==> src/rtl/cw305_mailbox_if.sv <==
// rtl/cw305_mailbox_if.sv - core-side RX/TX stream bundle of the CW305 mailbox
interface cw305_mailbox_if;
    logic [31:0] rx_data_o;
    logic        rx_valid_o;
    logic        rx_ready_i;
    logic [31:0] tx_data_i;
    logic        tx_valid_i;
    logic        tx_ready_o;

    modport master (
        output rx_data_o, rx_valid_o, tx_ready_o,
        input  rx_ready_i, tx_data_i, tx_valid_i
    );

    modport slave (
        input  rx_data_o, rx_valid_o, tx_ready_o,
        output rx_ready_i, tx_data_i, tx_valid_i
    );
endinterface

==> src/rtl/cw305_mailbox_ctrl.sv <==
// rtl/cw305_mailbox_ctrl.sv - host<->core mailbox: RX FIFO, TX handshake FSM, status word
// Optional TX acknowledge timeout enabled by defining MAILBOX_TIMEOUT_EN.
module cw305_mailbox_ctrl #(
    parameter int pDEPTH   = 4,
    parameter int pCNT_W   = 3,
    parameter int pTIMEOUT = 65535
) (
    input  logic                crypto_clk,
    input  logic                reset_i,
    input  logic [31:0]         usb_word_i,
    input  logic                usb_word_stb_i,
    input  logic [31:0]         ext_flags_i,
    cw305_mailbox_if.master     core,
    output logic [31:0]         pulpino_to_usb_o,
    output logic [31:0]         status_flags_o
);
    localparam int PTR_W = pCNT_W - 1;
    localparam logic [pCNT_W-1:0] FULL_CNT = pCNT_W'(pDEPTH);
    localparam logic [0:0] ST_IDLE = 1'b0;
    localparam logic [0:0] ST_PEND = 1'b1;

    logic [31:0]       mem [pDEPTH];
    logic [PTR_W-1:0]  wr_ptr, rd_ptr;
    logic [pCNT_W-1:0] count;
    logic              stb_q, ack_q, clr_q;
    logic              ovf_sticky, tmo_sticky;
    logic [0:0]        state;
    logic [31:0]       status_next;

    logic full, push, pop, push_ok, ovf_set, ack_edge, clr_edge, tmo_fire;

    assign full     = (count == FULL_CNT);
    assign push     = usb_word_stb_i & ~stb_q;
    assign pop      = core.rx_valid_o & core.rx_ready_i;
    assign push_ok  = push & (~full | pop);
    assign ovf_set  = push & full & ~pop;
    assign ack_edge = ext_flags_i[0] & ~ack_q;
    assign clr_edge = ext_flags_i[1] & ~clr_q;

    assign core.rx_valid_o = (count != '0);
    assign core.rx_data_o  = mem[rd_ptr];
    assign core.tx_ready_o = (state == ST_IDLE) & ~reset_i;

    always_ff @(posedge crypto_clk) begin
        if (push_ok)
            mem[wr_ptr] <= usb_word_i;
    end

    always_ff @(posedge crypto_clk) begin
        if (reset_i) begin
            wr_ptr     <= '0;
            rd_ptr     <= '0;
            count      <= '0;
            stb_q      <= 1'b1;
            ack_q      <= 1'b1;
            clr_q      <= 1'b1;
            ovf_sticky <= 1'b0;
        end else begin
            stb_q <= usb_word_stb_i;
            ack_q <= ext_flags_i[0];
            clr_q <= ext_flags_i[1];
            if (push_ok)
                wr_ptr <= wr_ptr + 1'b1;
            if (pop)
                rd_ptr <= rd_ptr + 1'b1;
            case ({push_ok, pop})
                2'b10:   count <= count + 1'b1;
                2'b01:   count <= count - 1'b1;
                default: count <= count;
            endcase
            // a new overflow in the clearing cycle must not be lost
            if (ovf_set)
                ovf_sticky <= 1'b1;
            else if (clr_edge)
                ovf_sticky <= 1'b0;
        end
    end

`ifdef MAILBOX_TIMEOUT_EN
    localparam int TMO_W = (pTIMEOUT > 1) ? $clog2(pTIMEOUT) : 1;
    localparam logic [TMO_W-1:0] TMO_LAST = TMO_W'(pTIMEOUT - 1);
    logic [TMO_W-1:0] tmo_cnt;

    // an ack in the same cycle takes precedence over the timeout
    assign tmo_fire = (state == ST_PEND) & ~ack_edge & (tmo_cnt == TMO_LAST);

    always_ff @(posedge crypto_clk) begin
        if (reset_i) begin
            tmo_cnt    <= '0;
            tmo_sticky <= 1'b0;
        end else begin
            if (state == ST_PEND && !ack_edge && !tmo_fire)
                tmo_cnt <= tmo_cnt + 1'b1;
            else
                tmo_cnt <= '0;
            if (tmo_fire)
                tmo_sticky <= 1'b1;
            else if (clr_edge)
                tmo_sticky <= 1'b0;
        end
    end
`else
    assign tmo_fire   = 1'b0;
    assign tmo_sticky = 1'b0;
`endif

    always_ff @(posedge crypto_clk) begin
        if (reset_i) begin
            state            <= ST_IDLE;
            pulpino_to_usb_o <= '0;
        end else begin
            case (state)
                ST_IDLE: begin
                    if (core.tx_valid_i) begin
                        pulpino_to_usb_o <= core.tx_data_i;
                        state            <= ST_PEND;
                    end
                end
                default: begin
                    if (ack_edge || tmo_fire)
                        state <= ST_IDLE;
                end
            endcase
        end
    end

    always_comb begin
        status_next              = '0;
        status_next[0]           = (state == ST_PEND);
        status_next[1]           = full;
        status_next[2]           = ovf_sticky;
        status_next[3]           = tmo_sticky;
        status_next[4 +: pCNT_W] = count;
    end

    always_ff @(posedge crypto_clk) begin
        if (reset_i)
            status_flags_o <= '0;
        else
            status_flags_o <= status_next;
    end
endmodule

==> src/flat_wrapper.sv <==
// flat-port wrapper written by rule: the top's interface ports become plain ports
module cw305_mailbox_ctrl_flat 
#(
    parameter int pDEPTH   = 4,
    parameter int pCNT_W   = 3,
    parameter int pTIMEOUT = 65535
)
  (crypto_clk, reset_i, usb_word_i, usb_word_stb_i, ext_flags_i, pulpino_to_usb_o, status_flags_o, core_rx_data_o, core_rx_valid_o, core_tx_ready_o, core_rx_ready_i, core_tx_data_i, core_tx_valid_i);
  cw305_mailbox_if core_i ();
  input  logic crypto_clk;
  input  logic reset_i;
  input  logic [31:0] usb_word_i;
  input  logic usb_word_stb_i;
  input  logic [31:0] ext_flags_i;
  output logic [31:0] pulpino_to_usb_o;
  output logic [31:0] status_flags_o;
  output wire logic [$bits(core_i.rx_data_o)-1:0] core_rx_data_o;
  output wire logic [$bits(core_i.rx_valid_o)-1:0] core_rx_valid_o;
  output wire logic [$bits(core_i.tx_ready_o)-1:0] core_tx_ready_o;
  input wire logic [$bits(core_i.rx_ready_i)-1:0] core_rx_ready_i;
  input wire logic [$bits(core_i.tx_data_i)-1:0] core_tx_data_i;
  input wire logic [$bits(core_i.tx_valid_i)-1:0] core_tx_valid_i;
  assign core_rx_data_o = core_i.rx_data_o;
  assign core_rx_valid_o = core_i.rx_valid_o;
  assign core_tx_ready_o = core_i.tx_ready_o;
  assign core_i.rx_ready_i = core_rx_ready_i;
  assign core_i.tx_data_i = core_tx_data_i;
  assign core_i.tx_valid_i = core_tx_valid_i;
  cw305_mailbox_ctrl #(.pDEPTH(pDEPTH), .pCNT_W(pCNT_W), .pTIMEOUT(pTIMEOUT)) u_core (.crypto_clk(crypto_clk), .reset_i(reset_i), .usb_word_i(usb_word_i), .usb_word_stb_i(usb_word_stb_i), .ext_flags_i(ext_flags_i), .core(core_i), .pulpino_to_usb_o(pulpino_to_usb_o), .status_flags_o(status_flags_o));
endmodule
==> config.mk <==
export PLATFORM = ihp-sg13g2
export DESIGN_NAME = cw305_mailbox_ctrl_flat
export DESIGN_NICKNAME = d
export VERILOG_FILES = /design/src/rtl/cw305_mailbox_if.sv /design/src/rtl/cw305_mailbox_ctrl.sv /design/src/flat_wrapper.sv
export SDC_FILE = /design/constraint.sdc
export NUM_CORES = 1
export LEC_CHECK = 0
export ABC_CLOCK_PERIOD_IN_PS = 1500
export BUFFER_PORTS_ARGS = -buffer_cell sg13g2_buf_2
export CORE_MARGIN = 20
export CORE_UTILIZATION = 54
export DETAILED_ROUTE_END_ITERATION = 6
export GPL_ROUTABILITY_DRIVEN = 1
export PLACE_DENSITY = 0.82
export SYNTH_ARGS = -nofsm -noshare
export SYNTH_HDL_FRONTEND = slang
export SYNTH_SLANG_ARGS = --single-unit
==> constraint.sdc <==
create_clock -name crypto_clk -period 1.5 [get_ports crypto_clk]
set_input_delay 0.075 -clock crypto_clk [delete_from_list [all_inputs] [get_ports crypto_clk]]
set_output_delay 0.075 -clock crypto_clk [all_outputs]
set_load 0.005 [all_outputs]
==> results.yml, run 1 <==
die:
  taps: 0
  io-pin-count: 199
  die_h_um: 204
  start_util_pct: 55.9
  die_x_um: 204
  core_region_area_um2: 26000
  dieArea_um2: 41600
  rows: 42
clock_network:
  cts_max_level: 5
  clock-sinks: 180
  clock_path_buffers: 3
  clk_latency_ns: 0.38
  cts_setup_buffers: 0
  path_clk_slew_ns: 0.03
  tritoncts: "built"
  numCtsBuffers: 49
  cts_root_buffer: "buf_8"
placed_design:
  place_congestion: 0.605
  port_buffers: 142
  dp_hpwl_mm: 19.7
  dp.cells: 906
  place_area_um2: 17000
sta:
  clock_skew_ns: 0.00622
  period_share_pct: 91.8
  worstMarginPinSlew_ns: 0.333
  drv_fanout: 1
  setup_violations: 0
  finalMaxSlewViolations: 0
  setup_tns_ns: 0
  rsz0062_at_grt: "no"
  hold_viol_final: 0
  min_period_ns: 1.38
  maxSlewHeadroom_pct: 86.7
  max_freq_mhz: 727
grt:
  first_global_vias: 6067
  grt_max_degree: 17
  antenna_found_initial: 0
  grt_pass1_wl_mm: 43.8
  overflow: 0
  grt_usage_pct: 9.29
worst_setup_path:
  reg2reg_to: "u_core.pulpino_to_usb_o[20]"
  worstPathRequired_ns: 1.42
  r2r-start: "u_core.state"
  cp_max_fo: 8
  reg2reg_setup_slack_ns: 0.14
  start_kind: "flip-flop"
  reg2reg_depth: 5
  critical_path_class: "reg2out"
  cp.arrival_ns: 1.30
  cp-end-kind: "output pin"
status:
  status: "finished, violations left"
  violations: "max-fanout violations"
drt:
  wire_per_inst_um: 28.1
  drtIter0Drc: 267
  dr.pass1.iters: 4
  drc_errors: 0
  vias: 5514
  metal3_length_mm: 12.4
  postRouteAntennaNets: 0
  wl_metal4_um: 922
  viasPerCell: 5.32
  wl_mm: 29.1
  metal2Wirelength_mm: 15.8
synthesis:
  synth_top_cell_area_share_pct: 60.7
  synth_ff_type: "dfrbpq_1"
  muxShareOfSynthArea_pct: 24.4
  synth-simple-area-share_pct: 6.26
  yosysSeqAreaShare_pct: 60.7
  synth_cell_types: 35
  netlist_instances: 572
  synth_seq_cells: 180
  ys_warn_count: 1
  syn_area_um2: 14500
  yosys.area_share.xor_xnor_pct: 0.400
  synth_area_leader_cell: "dfrbpq_1"
  synth_compound_area_share_pct: 2.81
  synth_area_leaders: "dfrbpq_1 (61%), mux2_1 (16%), mux4_1 (8.4%)"
  syn_avg_cell_area_um2: 25.4
  synth_comb_area_leader: "multiplexers"
cells_and_area:
  layout_commonest_cell: "tiehi"
  area.growth.synth_to_final_pct: 35.7
  drive_above_1_share_pct: 21.2
  fin_nets: 1127
  utilization_pct: 75.8
  fill_cells: 958
  stdcell_count: 1036
  final_area_um2: 19700
  antenna_cells: 0
  most-common-layout-cells: "tiehi (180), dfrbpq_1 (179), buf_2 (155), mux2_1 (126), dlygate4sd3_1 (69)"
power_and_ir_drop:
  clockPowerShare_pct: 35.8
  p_comb_share_pct: 8.6
  switching_power_uw: 2130
  ir_drop_uv: 9970
  power_density_nw_per_um2: 668
  p_sw_share_pct: 16.2
  design_power_total_uw: 13200
  intPower_uw: 11000
  leakagePower_uw: 0.566
  pwr-share-seq_pct: 55.6
flow_run:
  cap_violations: 0
worst_hold_path:
  min_path_cells: 4
  hold_end: "u_core.pulpino_to_usb_o[7]"
  hold_path.class: "in2reg"
  min-delay-start: "core_tx_valid_i"
==> how the worst max path moves through the flow <==
stage,from,end,slack [ns],cells after the start
2_1_floorplan,u_core.count[2],u_core.mem[1][10],0.33,7
3_3_place_gp,u_core.count[2],u_core.mem[1][7],0.20,5
3_5_place_dp,u_core.count[2],u_core.mem[1][20],0.16,5
4_1_cts,flip-flop,core_rx_data_o[1],0.09,3
5_1_grt,flip-flop,core_rx_data_o[0],0.04,3
6_report,flip-flop,core_rx_data_o[1],0.12,3
==> registers in the layout, indices dropped and copies added (netlist names), named ones only <==
name and flops:
u_core.ack_q 1, u_core.state 1, u_core.mem 128, u_core.stb_q 1, u_core.status_flags_o 6, u_core.clr_q 1, u_core.pulpino_to_usb_o 32, u_core.ovf_sticky 1
u_core.count 3, u_core.rd_ptr 2, u_core.wr_ptr 2
==> per-stage QoR <==
stage	hold WS [ns]	worst slack (ns)
2_1_floorplan	0.180	0.333
3_3_place_gp	0.234	0.201
3_5_place_dp	0.237	0.162
4_1_cts	0.0459	0.0902
5_1_grt	0.0476	0.0442
6_report	0.0472	0.124
==> power groups by stage <==
stage / registers (uW) / logic (uW) / clock network, uW
after floorplan: 7310 / 617 / 0
after global placement: 7350 / 955 / 0
after detailed placement: 7370 / 975 / 0
after CTS: 7320 / 1100 / 4750
after global routing: 7350 / 1230 / 4950
final: 7320 / 1130 / 4710
==> synthesized netlist by cell type (3+ instances only) <==
master    count
or2_1         3
nand3b_1      3
nand3_1       4
nor2_1       11
nand2_1      66
dfrbpq_1    180
buf_4         7
nand2b_1      3
or3_2         3
mux4_1       32
nor4_1        3
buf_1        46
buf_8         9
inv_1         5
nor2b_1       3
mux2_1      126
buf_2         5
a21oi_1      39
==> worst max-delay path: stages, from the launching register on <==
cell and delay [ns]:
dfrbpq_2 0.28, buf_1 0.25, mux4_1 0.30, buf_2 0.09
==> final cells by class <==
class	instances	area, um^2	area share [%]
sequential	180	8820	44.8
multi-input combinational	317	4920	25.0
timing repair buffer	267	2870	14.6
clock buffer	49	1500	7.63
tie	206	1500	7.59
clock inverter	12	65.3	0.331
inverter	5	27.2	0.138
==> timing repair <==
| item | in CTS | in global routing |
|---|---|---|
| pin swaps | 0 | 0 |
| gates resized for setup | 2 | 1 |
| hold buffers | 69 | 0 |
| endpoints found under the setup margin | 16 | 1 |
| endpoints found under the hold margin | 168 | 0 |
==> cells by family (layout without fill, tap and decap cells) <==
logic type | Yosys count | count (layout)
compound gates | 44 | 44
mux | 160 | 160
buf+inv | 73 | 333
xor+xnor | 4 | 4
other cells | 2 | 206
simple gates | 109 | 109
flops | 180 | 180
==> routing by layer <==
metal   track usage [%]  vias up  share of wire, %
Metal5                0        -                 0
Metal2             24.0     2525                54
Metal1                -     2876                 -
Metal3             14.1      113                43
Metal4            0.180        0               3.2
(Power assumes the default switching activity.)
==> run 2, diff against run 1 <==
--- a/config.mk
+++ b/config.mk
@@ -7,6 +7,7 @@
 export LEC_CHECK = 0
 export ABC_CLOCK_PERIOD_IN_PS = 1500
 export BUFFER_PORTS_ARGS = -buffer_cell sg13g2_buf_2
+export CORE_ASPECT_RATIO = 1.25
 export CORE_MARGIN = 20
 export CORE_UTILIZATION = 54
 export DETAILED_ROUTE_END_ITERATION = 6
==> results.yml, run 2 (synthesis gave the netlist of run 1 again) <==
grt:
  use_metal3_pct: 14.3
  grt_max_degree: 17
  grt_pass1_wl_mm: 43.2
  grt_usage_pct: 9.11
  metal2_usage_pct: 22.7
  overflow: 0
  antenna_found_initial: 0
  first_global_vias: 5963
  grt-busiest-layer: "Metal2"
  grt_use_metal4_pct: 0.229
placed_design:
  dp_hpwl_mm: 19.6
  port_buffers: 142
  place_congestion: 0.594
  place_area_um2: 17100
die:
  rows: 47
  die_h_um: 223
  core_region_area_um2: 26000
  die_x_um: 187
  taps: 0
  dieArea_um2: 41700
  io-pin-count: 199
  start_util_pct: 55.8
sta:
  setup_tns_ns: 0
  setup_violations: 0
  clock_skew_ns: 0.0143
  finalMaxSlewViolations: 0
  period_share_pct: 91.4
  min_period_ns: 1.37
  hold_viol_final: 0
  rsz0062_at_grt: "no"
  worstMarginPinSlew_ns: 0.294
  max_freq_mhz: 730
  maxSlewHeadroom_pct: 88.3
  drv_fanout: 1
worst_setup_path:
  critical_path_class: "reg2out"
  cp-end-kind: "output pin"
  worstPathRequired_ns: 1.42
  cp.arrival_ns: 1.30
  start_kind: "flip-flop"
  cp_max_fo: 8
clock_network:
  clk_latency_ns: 0.38
  numCtsBuffers: 49
  cts_max_level: 5
  cts_root_buffer: "buf_8"
  clock-sinks: 180
  tritoncts: "built"
  clock_path_buffers: 3
  path_clk_slew_ns: 0.03
drt:
  metal2Wirelength_mm: 15.3
  viasPerCell: 5.31
  drc_errors: 0
  metal3_length_mm: 12.2
  wl_mm: 28.2
  postRouteAntennaNets: 0
  wl_metal4_um: 643
  dr.pass1.iters: 4
  vias: 5502
  wire_per_inst_um: 27.2
  drtIter0Drc: 263
cells_and_area:
  utilization_pct: 76.0
  fin_nets: 1127
  register_area_um2: 8820
  layout_commonest_cell: "tiehi"
  most-common-layout-cells: "tiehi (180), dfrbpq_1 (179), buf_2 (152), mux2_1 (126), dlygate4sd3_1 (69)"
  reg.largest.list: "u_core.mem: 128 flops, u_core.pulpino_to_usb_o: 32 flops, u_core.status_flags_o: 6 flops"
  antenna_cells: 0
  multiInputGateArea_um2: 4920
  fill_cells: 928
  final_area_um2: 19800
  largest_reg_flops: 128
  drive_above_1_share_pct: 21.3
  regMostFlops: "u_core.mem"
  area.growth.synth_to_final_pct: 36.2
power_and_ir_drop:
  design_power_total_uw: 13200
  leakagePower_uw: 0.569
  power_density_nw_per_um2: 666
  ir_drop_uv: 7220
flow_run:
  cap_violations: 0
status:
  status: "finished, violations left"
  violations: "max-fanout violations"
worst_hold_path:
  hold_path.class: "in2reg"
==> run 2: final cells by class <==
| cell class | count | share of cell area [%] |
|---|---|---|
| multi-input cells | 317 | 24.9 |
| clock buffers | 49 | 7.61 |
| flip-flops and latches | 180 | 44.6 |
| tie cells | 206 | 7.56 |
| repair buffers | 267 | 14.9 |
| clock inverters | 12 | 0.330 |
| inverters | 5 | 0.138 |
==> run 2: repair_timing <==
item | 4_1_cts | 5_1_grt
endpoints found under the hold margin | 170 | 0
hold buffers | 69 | 0
setup endpoints to repair | 0 | 4
gates resized for setup | 0 | 1
setup buffers | 0 | 0
==> run 2: stage by stage <==
stage | setup slack [ns] | hold WS [ns] | std cells
finish | 0.130 | 0.114 | 1036
global route | 0.0143 | 0.113 | 1036
CTS | 0.0393 | 0.0952 | 1036
detailed placement | 0.169 | 0.246 | 906
global placement | 0.187 | 0.247 | 906
floorplan | 0.333 | 0.180 | 776
==> run 2: where the power goes <==
part           internal (uW)  switching [uW]
Sequential              7150             176
Clock                   3190            1540
Combinational            695             415
==> run 2: critical path, cell delays in order (launching register included) <==
cell	delay [ns]
dfrbpq_1	0.36
buf_8	0.18
buf_2	0.14
mux4_1	0.16
buf_2	0.09
==> run 2: path summary, 6_finish.rpt <==
path | from | endpoint | slack, ns | cells past startpoint
worst max-delay path | flip-flop | core_rx_data_o[9] | 0.13 | 4
worst min-delay path | core_tx_valid_i | u_core.pulpino_to_usb_o[12] | 0.11 | 5
worst max register to register | u_core.count[2] | u_core.mem[2][26] | 0.19 | 6
worst min register to register | u_core.ovf_sticky | u_core.status_flags_o[2] | 0.27 | 1
==> run 2: routing by layer <==
metal,share of wire (%),vias up
Metal1,-,2885
Metal2,54,2508
Metal3,43,109
Metal4,2.3,0
Metal5,0,-
==> run 3, diff against run 2 <==
--- a/config.mk
+++ b/config.mk
@@ -5,7 +5,7 @@
 export SDC_FILE = /design/constraint.sdc
 export NUM_CORES = 1
 export LEC_CHECK = 0
-export ABC_CLOCK_PERIOD_IN_PS = 1500
+export ABC_CLOCK_PERIOD_IN_PS = 1300
 export BUFFER_PORTS_ARGS = -buffer_cell sg13g2_buf_2
 export CORE_ASPECT_RATIO = 1.25
 export CORE_MARGIN = 20
==> constraint.sdc (replaced) <==
create_clock -name crypto_clk -period 1.3 [get_ports crypto_clk]
set_input_delay 0.065 -clock crypto_clk [delete_from_list [all_inputs] [get_ports crypto_clk]]
set_output_delay 0.065 -clock crypto_clk [all_outputs]
set_load 0.005 [all_outputs]
==> results.yml, run 3 (synthesis gave the netlist of run 1 again) <==
power_and_ir_drop:
  design_power_total_uw: 15200
  ir_drop_uv: 17500
  power_density_nw_per_um2: 764
  leakagePower_uw: 0.566
cells_and_area:
  fin_nets: 1134
  reg.largest.list: "u_core.mem: 128 flops, u_core.pulpino_to_usb_o: 32 flops, u_core.status_flags_o: 6 flops"
  most-common-layout-cells: "tiehi (180), dfrbpq_1 (178), buf_2 (157), mux2_1 (126), dlygate4sd3_1 (70)"
  drive_above_1_share_pct: 22.4
  largest_reg_flops: 128
  regMostFlops: "u_core.mem"
  layout_commonest_cell: "tiehi"
  area.growth.synth_to_final_pct: 37.2
  fill_cells: 928
  antenna_cells: 0
clock_network:
  cts_root_buffer: "buf_8"
  path_clk_slew_ns: 0.03
  clk_latency_ns: 0.38
  cts_max_level: 5
  numCtsBuffers: 49
  clock-sinks: 180
  clock_path_buffers: 3
  tritoncts: "built"
worst_setup_path:
  cpPeakStageDelay_ns: 0.28
  cp-end-kind: "output pin"
  reg2reg_setup_slack_ns: 0.11
  cp_slowest_cell: "dfrbpq_2"
  reg2reg_to: "u_core.mem[0][27]"
  crit_chain: "buf_1 -> mux4_1 -> buf_2"
  start_kind: "flip-flop"
  cp_max_fo: 7
  path_buf_inv: 2
  cp.arrival_ns: 1.17
  path_depth: 3
  reg2reg_depth: 6
  worstPathRequired_ns: 1.24
  critPathCapture: "core_rx_data_o[23]"
  crit_family: "flip-flops"
  critical_path_class: "reg2out"
  r2r-start: "u_core.stb_q"
sta:
  setup_violations: 0
  clock_skew_ns: 0.00776
  min_period_ns: 1.23
  worstMarginPinSlew_ns: 0.211
  hold_viol_final: 0
  maxSlewHeadroom_pct: 91.6
  rsz0062_at_grt: "yes"
  finalMaxSlewViolations: 0
  max_freq_mhz: 812
  period_share_pct: 94.7
  setup_tns_ns: 0
  drv_fanout: 1
grt:
  grt-busiest-layer: "Metal2"
  grt_max_degree: 17
  grt_use_metal4_pct: 0.323
  antenna_found_initial: 0
  overflow: 0
  first_global_vias: 6153
  grt_usage_pct: 9.33
  use_metal3_pct: 14.1
  metal2_usage_pct: 23.8
  grt_pass1_wl_mm: 44.5
die:
  die_h_um: 223
  dieArea_um2: 41700
  start_util_pct: 55.8
  taps: 0
  io-pin-count: 199
  die_x_um: 187
  rows: 47
  core_region_area_um2: 26000
drt:
  wire_per_inst_um: 27.6
  drtIter0Drc: 299
  viasPerCell: 5.31
  postRouteAntennaNets: 0
  wl_mm: 28.8
  vias: 5542
  drc_errors: 0
  dr.pass1.iters: 4
placed_design:
  dp_hpwl_mm: 19.5
  port_buffers: 142
  place_congestion: 0.598
flow_run:
  cap_violations: 0
worst_hold_path:
  hold_path.class: "in2reg"
status:
  violations: "max-fanout violations"
  status: "finished, violations left"
## run 3: worst min-delay path by stage
stage | slack, ns | endpoint | startpoint | cells after the start
after floorplan | 0.17 | u_core.ack_q | ext_flags_i[0] | 1
after global placement | 0.23 | u_core.pulpino_to_usb_o[28] | reset_i | 2
after detailed placement | 0.22 | u_core.pulpino_to_usb_o[21] | reset_i | 2
after CTS | 0.09 | u_core.pulpino_to_usb_o[9] | core_tx_valid_i | 4
after global routing | 0.12 | u_core.pulpino_to_usb_o[18] | core_tx_valid_i | 4
final | 0.11 | u_core.pulpino_to_usb_o[9] | core_tx_valid_i | 4
## run 3: repair_timing
action,CTS,global route
setup buffers,0,2
endpoints found under the hold margin,168,0
hold buffers,70,0
resized for setup,8,6
endpoints found under the setup margin,30,17
## run 3: layout make-up
class	count	area, um^2	area share (%)
Clock buffer	49	1500	7.55
Clock inverter	12	65.3	0.328
Inverter	5	27.2	0.137
Multi-Input combinational cell	317	4920	24.7
Sequential cell	180	8820	44.3
Tie cell	206	1500	7.51
Timing Repair Buffer	274	3080	15.5
## run 3: tightest hold or removal path: cells and delay by family
kind	cells	cell delay, ns
AO/OA/AOI/OAI	1	0.07
buffers and inverters	1	0.06
AND/OR/NAND/NOR	2	0.22
## run 3: power by group
group | total (uW) | switching, uW | internal, uW
combinational | 1300 | 489 | 808
clock | 5480 | 1800 | 3680
sequential | 8450 | 206 | 8250
## run 3: routing by layer
layer / up-vias / wire length, um
Metal1: 2891 / -
Metal2: 2573 / 16000
Metal3: 78 / 12200
Metal4: 0 / 570
Metal5: - / 0
## run 3: per-stage QoR
stage	worst slack, ns	instances	cell area (um^2)	hold WS (ns)	util [%]
global placement	0.152	910	17100	0.227	65.8
CTS	0.0113	1041	19900	0.0921	76.3
global route	0.000760	1043	19900	0.123	76.6
floorplan	0.133	776	16000	0.170	-
detailed placement	0.119	910	17100	0.221	65.8
finish	0.0686	1043	19900	0.107	76.6
